`src/rtl/inv_psi_table_gen.sv`:
```
// Inverse twiddle table generator: builds PSI_INV^brv(k) mod Q into an N-entry
// register file by iterated multiply / bit-serial restoring reduction, then serves registered reads.
module inv_psi_table_gen #(
  parameter int unsigned LOGN    = 3,
  parameter int unsigned W       = 17,
  parameter int unsigned Q       = 257,
  parameter int unsigned PSI_INV = 193
) (
  input  logic            clk,
  input  logic            rst,
  input  logic            start,
  output logic            busy,
  output logic            ready,
  input  logic [LOGN-1:0] rd_addr,
  output logic [W-1:0]    rd_data
);

  localparam int unsigned N   = 1 << LOGN;
  localparam int unsigned BCW = $clog2(2 * W);

  localparam logic [W-1:0]    PSI_W  = W'(PSI_INV);
  localparam logic [W+1:0]    QX     = (W + 2)'(Q);
  localparam logic [BCW-1:0]  BC_TOP = BCW'(2 * W - 1);
  localparam logic [LOGN-1:0] K_LAST = LOGN'(N - 1);

  typedef enum logic [2:0] {
    S_IDLE,
    S_STORE,
    S_MUL,
    S_RED,
    S_DONE
  } state_t;

  state_t            state;
  state_t            state_nx;

  logic [W-1:0]      acc;
  logic [LOGN-1:0]   k;
  logic [2*W-1:0]    prod;
  logic [W:0]        rem;
  logic [BCW-1:0]    bc;

  logic [W+1:0]      t;
  logic [W:0]        red;

  logic [W-1:0]      mem [N];

  function automatic logic [LOGN-1:0] brv(input logic [LOGN-1:0] x);
    logic [LOGN-1:0] r;
    r = '0;
    for (int unsigned i = 0; i < LOGN; i++) begin
      r[i] = x[LOGN-1-i];
    end
    return r;
  endfunction

  // ---------------------------------------------------------------------------
  // FSM: state register
  // ---------------------------------------------------------------------------
  always_ff @(posedge clk or posedge rst) begin
    if (rst) begin
      state <= S_IDLE;
    end else begin
      state <= state_nx;
    end
  end

  // FSM: next-state logic
  always_comb begin
    state_nx = state;
    unique case (state)
      S_IDLE:  if (start) state_nx = S_STORE;
      S_STORE: state_nx = (k == K_LAST) ? S_DONE : S_MUL;
      S_MUL:   state_nx = S_RED;
      S_RED:   if (bc == '0) state_nx = S_STORE;
      S_DONE:  if (start) state_nx = S_STORE;
      default: state_nx = S_IDLE;
    endcase
  end

  // FSM: outputs
  always_comb begin
    busy  = 1'b0;
    ready = 1'b0;
    unique case (state)
      S_STORE, S_MUL, S_RED: busy  = 1'b1;
      S_DONE:                ready = 1'b1;
      default: begin
        busy  = 1'b0;
        ready = 1'b0;
      end
    endcase
  end

  // ---------------------------------------------------------------------------
  // Restoring reduction step: shift in one product bit, subtract Q if it fits.
  // rem stays below Q, so t < 2Q and one conditional subtract suffices.
  // ---------------------------------------------------------------------------
  always_comb begin
    t   = {rem, prod[bc]};
    red = (t >= QX) ? (W + 1)'(t - QX) : t[W:0];
  end

  // ---------------------------------------------------------------------------
  // Datapath registers
  // ---------------------------------------------------------------------------
  always_ff @(posedge clk or posedge rst) begin
    if (rst) begin
      acc  <= W'(1);
      k    <= '0;
      prod <= '0;
      rem  <= '0;
      bc   <= '0;
    end else begin
      unique case (state)
        S_IDLE, S_DONE: begin
          if (start) begin
            acc <= W'(1);
            k   <= '0;
          end
        end
        S_MUL: begin
          prod <= (2 * W)'(acc) * (2 * W)'(PSI_W);
          rem  <= '0;
          bc   <= BC_TOP;
        end
        S_RED: begin
          rem <= red;
          bc  <= bc - BCW'(1);
          if (bc == '0) begin
            acc <= red[W-1:0];
            k   <= k + LOGN'(1);
          end
        end
        default: begin
        end
      endcase
    end
  end

  // ---------------------------------------------------------------------------
  // Table storage and registered read port (read returns pre-write contents)
  // ---------------------------------------------------------------------------
  always_ff @(posedge clk or posedge rst) begin
    if (rst) begin
      for (int unsigned i = 0; i < N; i++) begin
        mem[i] <= '0;
      end
      rd_data <= '0;
    end else begin
      if (state == S_STORE) begin
        mem[brv(k)] <= acc;
      end
      rd_data <= mem[rd_addr];
    end
  end

endmodule

```
`config.mk`:
```
export PLATFORM = asap7
export DESIGN_NAME = inv_psi_table_gen
export DESIGN_NICKNAME = d
export VERILOG_FILES = /design/src/rtl/inv_psi_table_gen.sv
export SDC_FILE = /design/constraint.sdc
export NUM_CORES = 1
export LEC_CHECK = 0
export BUFFER_PORTS_ARGS = -buffer_cell BUFx2_ASAP7_75t_R
export CORE_MARGIN = 1
export CORE_UTILIZATION = 63
export CORNER = WC
export CTS_CLUSTER_SIZE = 30
export DETAILED_ROUTE_END_ITERATION = 8
export HOLD_SLACK_MARGIN = 12.0
export PLACE_DENSITY = 0.82
export SLEW_MARGIN = 40
export SYNTH_ARGS = -nofsm -noshare
export SYNTH_HDL_FRONTEND = slang
export SYNTH_SLANG_ARGS = --single-unit
```
`constraint.sdc`:
```
# times in ps, capacitances in fF
create_clock -name clk -period 1810 [get_ports clk]
set_input_delay 181 -clock clk [delete_from_list [all_inputs] [get_ports clk]]
set_output_delay 181 -clock clk [all_outputs]
set_load 2 [all_outputs]
```
==> run_results.csv, run 1 <==
group,metric,value,unit
critical_path,crit_chain,"INVx2 -> AND2x2 -> XNOR2x2 -> FAx1 -> AND2x2 -> FAx1 -> INVx1 -> AND5x1 -> OA211x2 -> AO31x2 -> XNOR2x2 -> OA21x2",
critical_path,critPathRequiredTime,1949,ps
synthesis,synth_seq_cells,225,
sta,period_minus_slack,784.2,ps
finish,ff_latch_area,85.29,um^2
die,core_area,319.5,um^2
critical_path,max_stage_delay,151,ps
place,post_dp_cell_area,216.3,um^2
critical_path,worst-r2r-setup-slack,1026,ps
sta,worst_slack,1026,ps
sta,worstMarginPinSlew,183.9,ps
die,num_rows,66,
place,dp_slack,1012,ps
global_route,grt_pass1_vias,12980,
sta,skew,13.96,ps
drt,drt-pass1-iter-count,6,
finish,final_cell_mix,"DFFASRHQNx1 (225), TIEHIx1 (225), NAND2x1 (205)",
critical_path,arrival,923,ps
finish,fin_nets,1705,
finish,fin_area,226.5,um^2
global_route,grt_pass1_wl,6759,um
critical_path,path_max_fanout,14,
drt,ant_nets,0,
sta,finalSetupViolCount,0,
place,dpl.hpwl,2933,um
drt,routed.top_layer,"M5",
drt,wl_m3,2289,um
die,die_w,20.00,um
die,boundaryPins,25,
synthesis,syn-instance-count,1459,
finish,diodes,0,
cts,htree_num_levels,1,
drt,m4WireLength,532,um
drt,drt_iter0_drc,337,
synthesis,yosys_warnings,1,
drt,routedWlPerCell,2.340,um
min_path,hold_class,"in2async",
sta,slew_viol_final,0,
power,leakage,2210,nW
flow_run,drv_cap,0,
critical_path,critPathLaunchType,"flop",
drt,drt-total-wl,4325,um
drt,vias_per_cell,7.948,
cts,cts.sinks,225,
cts,root_buffer,"BUFx4",
drt,num_vias,14690,
critical_path,path_buf_inv,2,
synthesis,synth-async-reset-ratio,100.0,%
finish,fillers,1594,
sta,min_period_over_period,43.32,%
sta,rsz0062_at_grt,"no",
die,die_h,20.00,um
sta,fmax,1.275,GHz
critical_path,crit_path_top_delay_cell,"DFFASRHQNx1",
cts,post-cts-setup-buffers,0,
cts,numCtsBuffers,28,
critical_path,cp-end-kind,"flop",
synthesis,synthFlopType,"DFFASRHQNx1",
die,dieArea,400.0,um^2
sta,final_hold_viol_count,0,
finish,postLayoutCoreUtil,70.88,%
finish,area_growth,10.93,%
status,status,"finished clean",
die,initial_utilization,63.90,%
drt,wirelength_m2,1416,um
critical_path,critical_path_class,"reg2reg",
global_route,track_usage,12.74,%
synthesis,synth_area_per_cell,0.1399,um^2
finish,multiInputGateArea,104.1,um^2
place,gp_congestion,0.5834,
critical_path,cp_top_family,"simple AND/OR/NAND/NOR gates",
cts,clk_pin_slew_worst_paths,24,ps
finish,drive_above_1_share,32.28,%
power,ir_worst_vdd,0.9831,mV
cts,cts_hold_buf,0,
sta,maxSlewHeadroom,42.54,%
cts,cts_resized,0,
cts,cts_tree,"done",
drt,drc_errors,0,
synthesis,syn_area,204.1,um^2
sta,setup_tns,0,ps
global_route,grt-ovfl-total,0,
cts,clockBufferDepth,3,
cts,clock_latency,152,ps
place,port_buffers,24,
synthesis,synth_cell_type_count,48,
power,power_density,3024,mW/mm^2
global_route,grt_max_degree,76,
synthesis,yosysSeqAreaShare,41.78,%
synthesized netlist by cell type, types with 4 or more instances:
master / number / share of area [%]
OR4x1: 9 / 0.45
INVx1: 126 / 2.7
NAND3x1: 13 / 1.0
AO221x1: 7 / 0.50
AOI21x1: 12 / 0.69
AND2x2: 38 / 1.6
AO211x2: 4 / 0.46
AO31x2: 4 / 0.46
AND3x1: 34 / 1.5
AO21x1: 128 / 5.5
AND4x1: 9 / 0.45
AO22x1: 10 / 0.64
BUFx2: 95 / 3.4
NOR2x1: 27 / 1.2
OR3x1: 54 / 2.3
NAND2x1: 205 / 8.8
BUFx6f: 4 / 0.29
OA211x2: 79 / 4.5
XNOR2x2: 36 / 2.8
DFFASRHQNx1: 225 / 42
BUFx3: 10 / 0.43
OA21x2: 176 / 8.8
XOR2x2: 20 / 1.6
OAI21x1: 42 / 2.4
OR2x2: 25 / 1.1
AOI22x1: 9 / 0.64
AND5x1: 5 / 0.29
OAI22x1: 16 / 1.1
final cells by class:
cell class,count,share of cell area (%)
clock buffers,48,2.936
clock inverters,1,0.1545
inverters,131,2.659
multi-input cells,990,45.95
flip-flops and latches,225,37.66
well taps,132,1.700
tie cells,225,4.346
repair buffers,96,4.590
logic make-up after synthesis:
family / after synthesis / share of synthesized area, %
fa+ha+maj: 5 / 0.3928
simple gates: 426 / 19.05
xor+xnor: 57 / 4.485
other cells: 1 / 0.02143
compound gates: 502 / 27.05
flops: 225 / 41.78
buf+inv: 243 / 7.228
through the flow:
stage	total power, W	std cells	hold slack, ps
2_1_floorplan	0.0005440	1683	81.80
3_3_place_gp	0.0005700	1746	85.09
3_5_place_dp	0.0005831	1778	83.69
4_1_cts	0.0006766	1827	40.16
5_1_grt	0.0007060	1848	34.03
6_report	0.0006848	1848	45.27
path summary, 6_finish.rpt:
path,endpoint,start,cells past startpoint
worst max-delay path,prod[21]$_DFFE_PP0P_,acc[1]$_DFFE_PP0P_,12
worst min-delay path,rem[4]$_DFFE_PP0P_,rst,2
worst max register to register,prod[21]$_DFFE_PP0P_,acc[1]$_DFFE_PP0P_,12
worst min register to register,acc[11]$_DFFE_PP0P_,acc[11]$_DFFE_PP0P_,1
max in group asynchronous,mem[99]$_DFFE_PP0P_,rst,6
min in group clk,state[0]$_DFFE_PP0P_,start,2
routing by layer:
layer | track usage (%) | up-vias
M3 | 28.16 | 1173
M7 | 0 | -
M2 | 29.87 | 8209
M1 | - | 5229
M5 | 1.973 | 0
M4 | 1.805 | 76
M6 | 0 | 0
where the power goes:
part / leakage (nW) / internal [W] / total, W / switching, W
logic: 1580 / 0.000191 / 0.000376 / 0.000183
registers: 505 / 0.000176 / 0.000216 / 0.0000396
clock network: 120 / 0.0000528 / 0.0000935 / 0.0000406
total: 2210 / 0.000419 / 0.000685 / 0.000264
registers in the layout (all words and copies together), names as in the netlist:
| signal | count |
|---|---|
| k | 3 |
| mem | 136 |
| bc | 6 |
| state | 3 |
| prod | 25 |
| rd_data | 17 |
| acc | 17 |
| rem | 18 |
No activity file was read; power rests on OpenSTA's default activity.
==> inputs of run 2 (changes only) <==
--- a/config.mk
+++ b/config.mk
@@ -5,14 +5,15 @@
 export SDC_FILE = /design/constraint.sdc
 export NUM_CORES = 1
 export LEC_CHECK = 0
+export ABC_AREA = 1
 export BUFFER_PORTS_ARGS = -buffer_cell BUFx2_ASAP7_75t_R
 export CORE_MARGIN = 1
-export CORE_UTILIZATION = 63
+export CORE_UTILIZATION = 58
 export CORNER = WC
 export CTS_CLUSTER_SIZE = 30
 export DETAILED_ROUTE_END_ITERATION = 8
 export HOLD_SLACK_MARGIN = 12.0
-export PLACE_DENSITY = 0.82
+export PLACE_DENSITY = 0.8
 export SLEW_MARGIN = 40
 export SYNTH_ARGS = -nofsm -noshare
 export SYNTH_HDL_FRONTEND = slang
==> constraint.sdc (replaced) <==
# times in ps, capacitances in fF
create_clock -name clk -period 660 [get_ports clk]
set_input_delay 66 -clock clk [delete_from_list [all_inputs] [get_ports clk]]
set_output_delay 66 -clock clk [all_outputs]
set_load 2 [all_outputs]
==> run_results.csv, run 2 <==
group,metric,value,unit
drt,drt-pass1-iter-count,6,
critical_path,crit_path_top_delay_cell,"DFFASRHQNx1",
status,status,"complete, but fails checks",
cts,cts.sinks,225,
sta,finalSetupViolCount,3,
global_route,grt_max_degree,86,
sta,skew,13.49,ps
cts,clock_latency,155,ps
drt,drc_errors,0,
place,gp_congestion,0.5923,
critical_path,cp-end-kind,"flop",
power,ir_worst_vdd,3.299,mV
drt,routedWlPerCell,2.109,um
cts,cts_tree,"done",
min_path,hold_depth,5,
cts,htree_num_levels,1,
sta,slew_viol_final,0,
die,num_rows,71,
die,initial_utilization,58.66,%
synthesis,syn_area,216.8,um^2
synthesis,yosys-top-cells-area,"DFFASRHQNx1 (39%), AO21x1 (11%), NOR2x1 (8.3%)",
place,dp_slack,-19.96,ps
drt,ant_nets,0,
finish,reg_top3,"mem x136, prod x25, rem x18",
sta,min_period_over_period,101.3,%
die,dieArea,455.1,um^2
min_path,min-delay-start,"rd_addr[0]",
drt,vias_per_cell,7.205,
finish,drive_above_1_share,22.16,%
synthesis,synthFlopType,"DFFASRHQNx1",
critical_path,critical_path_class,"reg2reg",
place,port_buffers,24,
sta,worstMarginPinSlew,181.5,ps
die,core_area,369.6,um^2
sta,fmax,1.496,GHz
place,place_inst,2038,
die,die_w,21.33,um
synthesis,syn-instance-count,1656,
sta,final_hold_viol_count,0,
finish,fillers,1872,
synthesis,yosys-top-cells-count,"AO21x1 (274), DFFASRHQNx1 (225), NOR2x1 (206), INVx1 (188), NAND2x1 (136)",
finish,postLayoutCoreUtil,66.65,%
critical_path,arrival,788,ps
cts,clk_pin_slew_worst_paths,23,ps
sta,period_minus_slack,668.6,ps
critical_path,critPathLaunchType,"flop",
die,die_h,21.33,um
power,power_density,9366,mW/mm^2
cts,numCtsBuffers,29,
flow_run,drv_cap,0,
finish,largest-register,"mem",
finish,final_common_cell,"AO21x1",
global_route,grt_pass1_wl,7141,um
synthesis,synth_top_cell_area_share,39.34,%
finish,diodes,0,
power,leakage,2410,nW
global_route,track_usage,11.94,%
critical_path,critPathRequiredTime,780,ps
cts,root_buffer,"BUFx4",
critical_path,rr_worst_depth,14,
critical_path,max_stage_delay,116,ps
synthesis,yosysSeqAreaShare,39.34,%
critical_path,reg2reg_to,"prod[20]$_DFFE_PP0P_",
cts,clockBufferDepth,3,
critical_path,path_max_fanout,4,
min_path,holdPathEnd,"rd_data[14]$_DFF_PP0_",
finish,largest_reg_flops,136,
sta,rsz0062_at_grt,"yes",
critical_path,crit_chain,"XOR2x2 -> XOR2x2 -> INVx2 -> OR3x1 -> FAx1 -> BUFx3 -> INVx2 -> MAJx2 -> OAI21x1 -> NAND2x1 -> AOI21x1 -> AOI21x1 -> XOR2x1 -> OAI21x1",
synthesis,synth_area_per_cell,0.1309,um^2
min_path,hold_class,"in2reg",
drt,drt_iter0_drc,371,
finish,final_cell_mix,"AO21x1 (273), DFFASRHQNx1 (225), TIEHIx1 (225)",
synthesis,yosys.area.top_type,"DFFASRHQNx1",
critical_path,worstReg2RegStart,"acc[1]$_DFFE_PP0P_",
synthesis,yosys_warnings,1,
drt,num_vias,15400,
synthesis,yosysMostFrequentCell,"AO21x1",
synthesis,synth-async-reset-ratio,100.0,%
die,boundaryPins,25,
critical_path,worst-r2r-setup-slack,-9,ps
sta,setup_tns,-15.79,ps
drt,drt-total-wl,4506,um
synthesis,synth_seq_cells,225,
finish,fin_nets,1984,
global_route,grt-ovfl-total,0,
status,violations,"setup timing",
synthesis,synth_cell_type_count,42,
sta,worst_slack,-8.609,ps
finish,area_growth,13.61,%
global_route,grt_pass1_vias,13880,
place,dpl.hpwl,3182,um
sta,maxSlewHeadroom,43.28,%
finish,fin_cells,2137,
-- run 2: per-stage QoR --
stage / hold WS (ps) / area (um^2) / total power (W)
after floorplan: 77.85 / 226.7 / 0.001785
after global placement: 86.99 / 232.4 / 0.001952
after detailed placement: 85.70 / 232.4 / 0.001969
after CTS: 17.42 / 241.4 / 0.002262
after global routing: 13.26 / 246.3 / 0.002391
final: 22.46 / 246.3 / 0.002307
-- run 2: worst max path at each step --
stage	depth (start not counted)	from	end	slack (ps)
after global placement	15	acc[1]$_DFFE_PP0P_	prod[17]$_DFFE_PP0P_	-12
after detailed placement	15	acc[1]$_DFFE_PP0P_	prod[17]$_DFFE_PP0P_	-20
after global routing	16	acc[1]$_DFFE_PP0P_	prod[23]$_DFFE_PP0P_	-28
after floorplan	16	acc[0]$_DFFE_PP1P_	prod[23]$_DFFE_PP0P_	-33
final	14	acc[1]$_DFFE_PP0P_	prod[20]$_DFFE_PP0P_	-9
after CTS	16	acc[1]$_DFFE_PP0P_	prod[23]$_DFFE_PP0P_	-17
-- run 2: kinds of logic after synthesis --
family / after synthesis / synth area share [%]
simple gates: 474 / 21.08
compound gates: 600 / 28.13
fa+ha+maj: 3 / 0.2488
buf+inv: 319 / 8.649
flops: 225 / 39.34
xor+xnor: 34 / 2.522
other cells: 1 / 0.02018
-- run 2: metal layers --
metal  up-vias  routed length [um]  track usage [%]
M6           0                   0                0
M5           0                  75            1.634
M2        8577                1552            28.67
M7           -                   0                0
M4          66                 528            1.765
M1        5793                   -                -
M3         962                2349            25.91
-- run 2: where the power goes --
part | leakage, nW | total (W) | switching [W] | internal [W]
clock network | 137 | 0.000277 | 0.000113 | 0.000163
registers | 492 | 0.000570 | 0.0000914 | 0.000478
logic | 1780 | 0.00146 | 0.000842 | 0.000617
-- run 2: critical path, delay by kind of cell, from the launching register on --
kind / cells / cell delay [ps]
xor+xnor: 3 / 159
compound gates: 4 / 127
flops: 1 / 116
fa+ha+maj: 2 / 90
simple gates: 2 / 76
buf+inv: 3 / 65
-- run 2: layout make-up --
type,count,area (um^2),area share (%)
clock inverter,2,0.2041,0.08287
clock buffer,48,7.290,2.960
multi-input combinational,1111,113.2,45.98
sequential,225,85.29,34.63
inverter,210,9.973,4.049
tap,142,4.141,1.681
timing repair buffer,174,16.32,6.624
tie,225,9.842,3.996
-- run 2: timing repair --
item | in CTS | in global routing
hold endpoints to repair | 87 | 0
setup endpoints to repair | 10 | 20
setup buffers | 9 | 21
hold buffers | 7 | 0
pin swaps | 21 | 30
==> inputs of run 3 (changes only) <==
==> constraint.sdc (replaced) <==
# times in ps, capacitances in fF
create_clock -name clk -period 540 [get_ports clk]
set_input_delay 54 -clock clk [delete_from_list [all_inputs] [get_ports clk]]
set_output_delay 54 -clock clk [all_outputs]
set_load 2 [all_outputs]
==> run_results.csv, run 3 (synthesis results as in run 2) <==
group,metric,value,unit
status,status,"complete, but fails checks",
status,violations,"setup timing",
critical_path,arrival,793,ps
die,boundaryPins,25,
cts,clockBufferDepth,3,
critical_path,critPathLaunchType,"flop",
die,die_h,21.33,um
drt,drt-total-wl,4712,um
die,dieArea,455.1,um^2
drt,drt_iter0_drc,346,
place,post_dp_cell_area,246.5,um^2
finish,area_growth,19.58,%
place,dpl.hpwl,3438,um
drt,num_vias,16130,
global_route,track_usage,12.55,%
critical_path,path_max_fanout,3,
place,gp_congestion,0.6064,
sta,worst_slack,-136.5,ps
sta,rsz0062_at_grt,"yes",
critical_path,cp_top_family,"XOR/XNOR gates",
finish,largest-register,"mem",
finish,final_common_cell,"AO21x1",
finish,fin_area,259.2,um^2
cts,clk_pin_slew_worst_paths,24,ps
cts,cts_tree,"done",
power,leakage,2651,nW
sta,fmax,1.478,GHz
power,ir_worst_vdd,4.095,mV
finish,reg_top3,"mem x136, prod x25, rem x18",
global_route,grt-ovfl-total,0,
global_route,grt_max_degree,79,
global_route,grt_pass1_vias,15000,
die,initial_utilization,58.66,%
power,power_density,11760,mW/mm^2
critical_path,worst-r2r-setup-slack,-137,ps
sta,skew,13.48,ps
cts,clock_latency,154,ps
sta,final_hold_viol_count,0,
critical_path,path_buf_inv,3,
drt,vias_per_cell,7.007,
critical_path,crit_path_top_delay_cell,"DFFASRHQNx1",
drt,drc_errors,0,
min_path,hold_class,"in2reg",
sta,min_period_over_period,125.3,%
sta,timing.hold.ws,19.44,ps
die,die_w,21.33,um
place,port_buffers,24,
drt,drt-pass1-iter-count,6,
sta,worstMarginPinSlew,184.4,ps
die,core_area,369.6,um^2
critical_path,critical_path_class,"reg2reg",
critical_path,critPathRequiredTime,657,ps
critical_path,max_stage_delay,105,ps
drt,routedWlPerCell,2.047,um
cts,htree_num_levels,1,
critical_path,crit_chain,"BUFx3 -> BUFx6f -> OAI21x1 -> NAND2x1 -> XOR2x2 -> XOR2x2 -> XOR2x2 -> AND2x4 -> FAx1 -> INVx1 -> NAND3x1 -> OAI21x1 -> AOI21x1 -> OAI21x1 -> XOR2x2 -> OAI21x1",
sta,finalSetupViolCount,50,
cts,numCtsBuffers,27,
die,num_rows,71,
sta,slew_viol_final,0,
sta,maxSlewHeadroom,42.37,%
cts,cts.sinks,225,
flow_run,drv_cap,0,
global_route,grt_pass1_wl,7485,um
finish,fin_nets,2148,
critical_path,cp-end-kind,"flop",
finish,diodes,0,
sta,period_minus_slack,676.5,ps
finish,final_cell_mix,"AO21x1 (270), BUFx2 (245), DFFASRHQNx1 (225), TIEHIx1 (225), NOR2x1 (195)",
cts,root_buffer,"BUFx4",
drt,ant_nets,0,
finish,drive_above_1_share,28.80,%
finish,largest_reg_flops,136,
## run 3: layer usage
layer / part of all wire (%) / routed length, um / GRT usage, % / vias up
M3: 53 / 2502 / 27.70 / 1024
M2: 33 / 1555 / 29.05 / 8925
M7: 0 / 0 / 0 / -
M1: - / - / - / 6121
M6: 0 / 0 / 0 / 0
M4: 12 / 559 / 2.192 / 61
M5: 2.0 / 94 / 1.900 / 0
## run 3: area by class of cell
| type | instances | area [um^2] |
|---|---|---|
| clock buffer | 48 | 6.780 |
| clock inverter | 1 | 0.1166 |
| fill | 1790 | 110.3 |
| inverter | 210 | 9.987 |
| multi-input combinational | 1111 | 114.1 |
| sequential | 225 | 85.29 |
| tap | 142 | 4.141 |
| tie | 225 | 9.842 |
| timing repair buffer | 339 | 28.97 |
| timing repair inverter | 1 | 0.05832 |
## run 3: stage by stage
stage	power [W]	setup slack [ps]	setup TNS [ps]	std cells	util [%]
3_3_place_gp	0.002611	-115.8	-2615	2212	66.69
6_report	0.003048	-136.5	-2952	2302	70.15
5_1_grt	0.003159	-153.3	-3873	2302	70.15
2_1_floorplan	0.002187	-151.9	-2329	1880	-
4_1_cts	0.002987	-129.6	-3271	2285	69.24
3_5_place_dp	0.002640	-124.7	-2951	2212	66.69
## run 3: what timing repair did
item / CTS / global route
setup buffers: 14 / 18
gates cloned: 2 / 0
pin swaps: 33 / 56
endpoints found under the hold margin: 91 / 4
hold buffers: 9 / 1
setup endpoints to repair: 53 / 53
## run 3: worst register-to-register path, stage by stage, from the launching register on
cell and delay, ps:
DFFASRHQNx1 105, BUFx3 45, BUFx6f 29, OAI21x1 19, NAND2x1 17, XOR2x2 55, XOR2x2 47, XOR2x2 55
AND2x4 31, FAx1 31, INVx1 27, NAND3x1 19, OAI21x1 37, AOI21x1 38, OAI21x1 26, XOR2x2 44
OAI21x1 18
## run 3: power by group
part	switching, W	internal [W]	total, W
sequential	0.000103	0.000584	0.000687
clock	0.000134	0.000181	0.000316
combinational	0.00110	0.000940	0.00205
total	0.00134	0.00170	0.00305
## run 3: final timing paths
kind,from,cells past startpoint,endpoint
max in group asynchronous,rst,8,acc[0]$_DFFE_PP1P_
setup / recovery,acc[1]$_DFFE_PP0P_,16,prod[23]$_DFFE_PP0P_
hold / removal,rd_addr[1],5,rd_data[7]$_DFF_PP0_
setup reg to reg,acc[1]$_DFFE_PP0P_,16,prod[23]$_DFFE_PP0P_
min in group asynchronous,rst,6,mem[22]$_DFFE_PP0P_
hold reg to reg,rem[1]$_DFFE_PP0P_,1,rem[1]$_DFFE_PP0P_
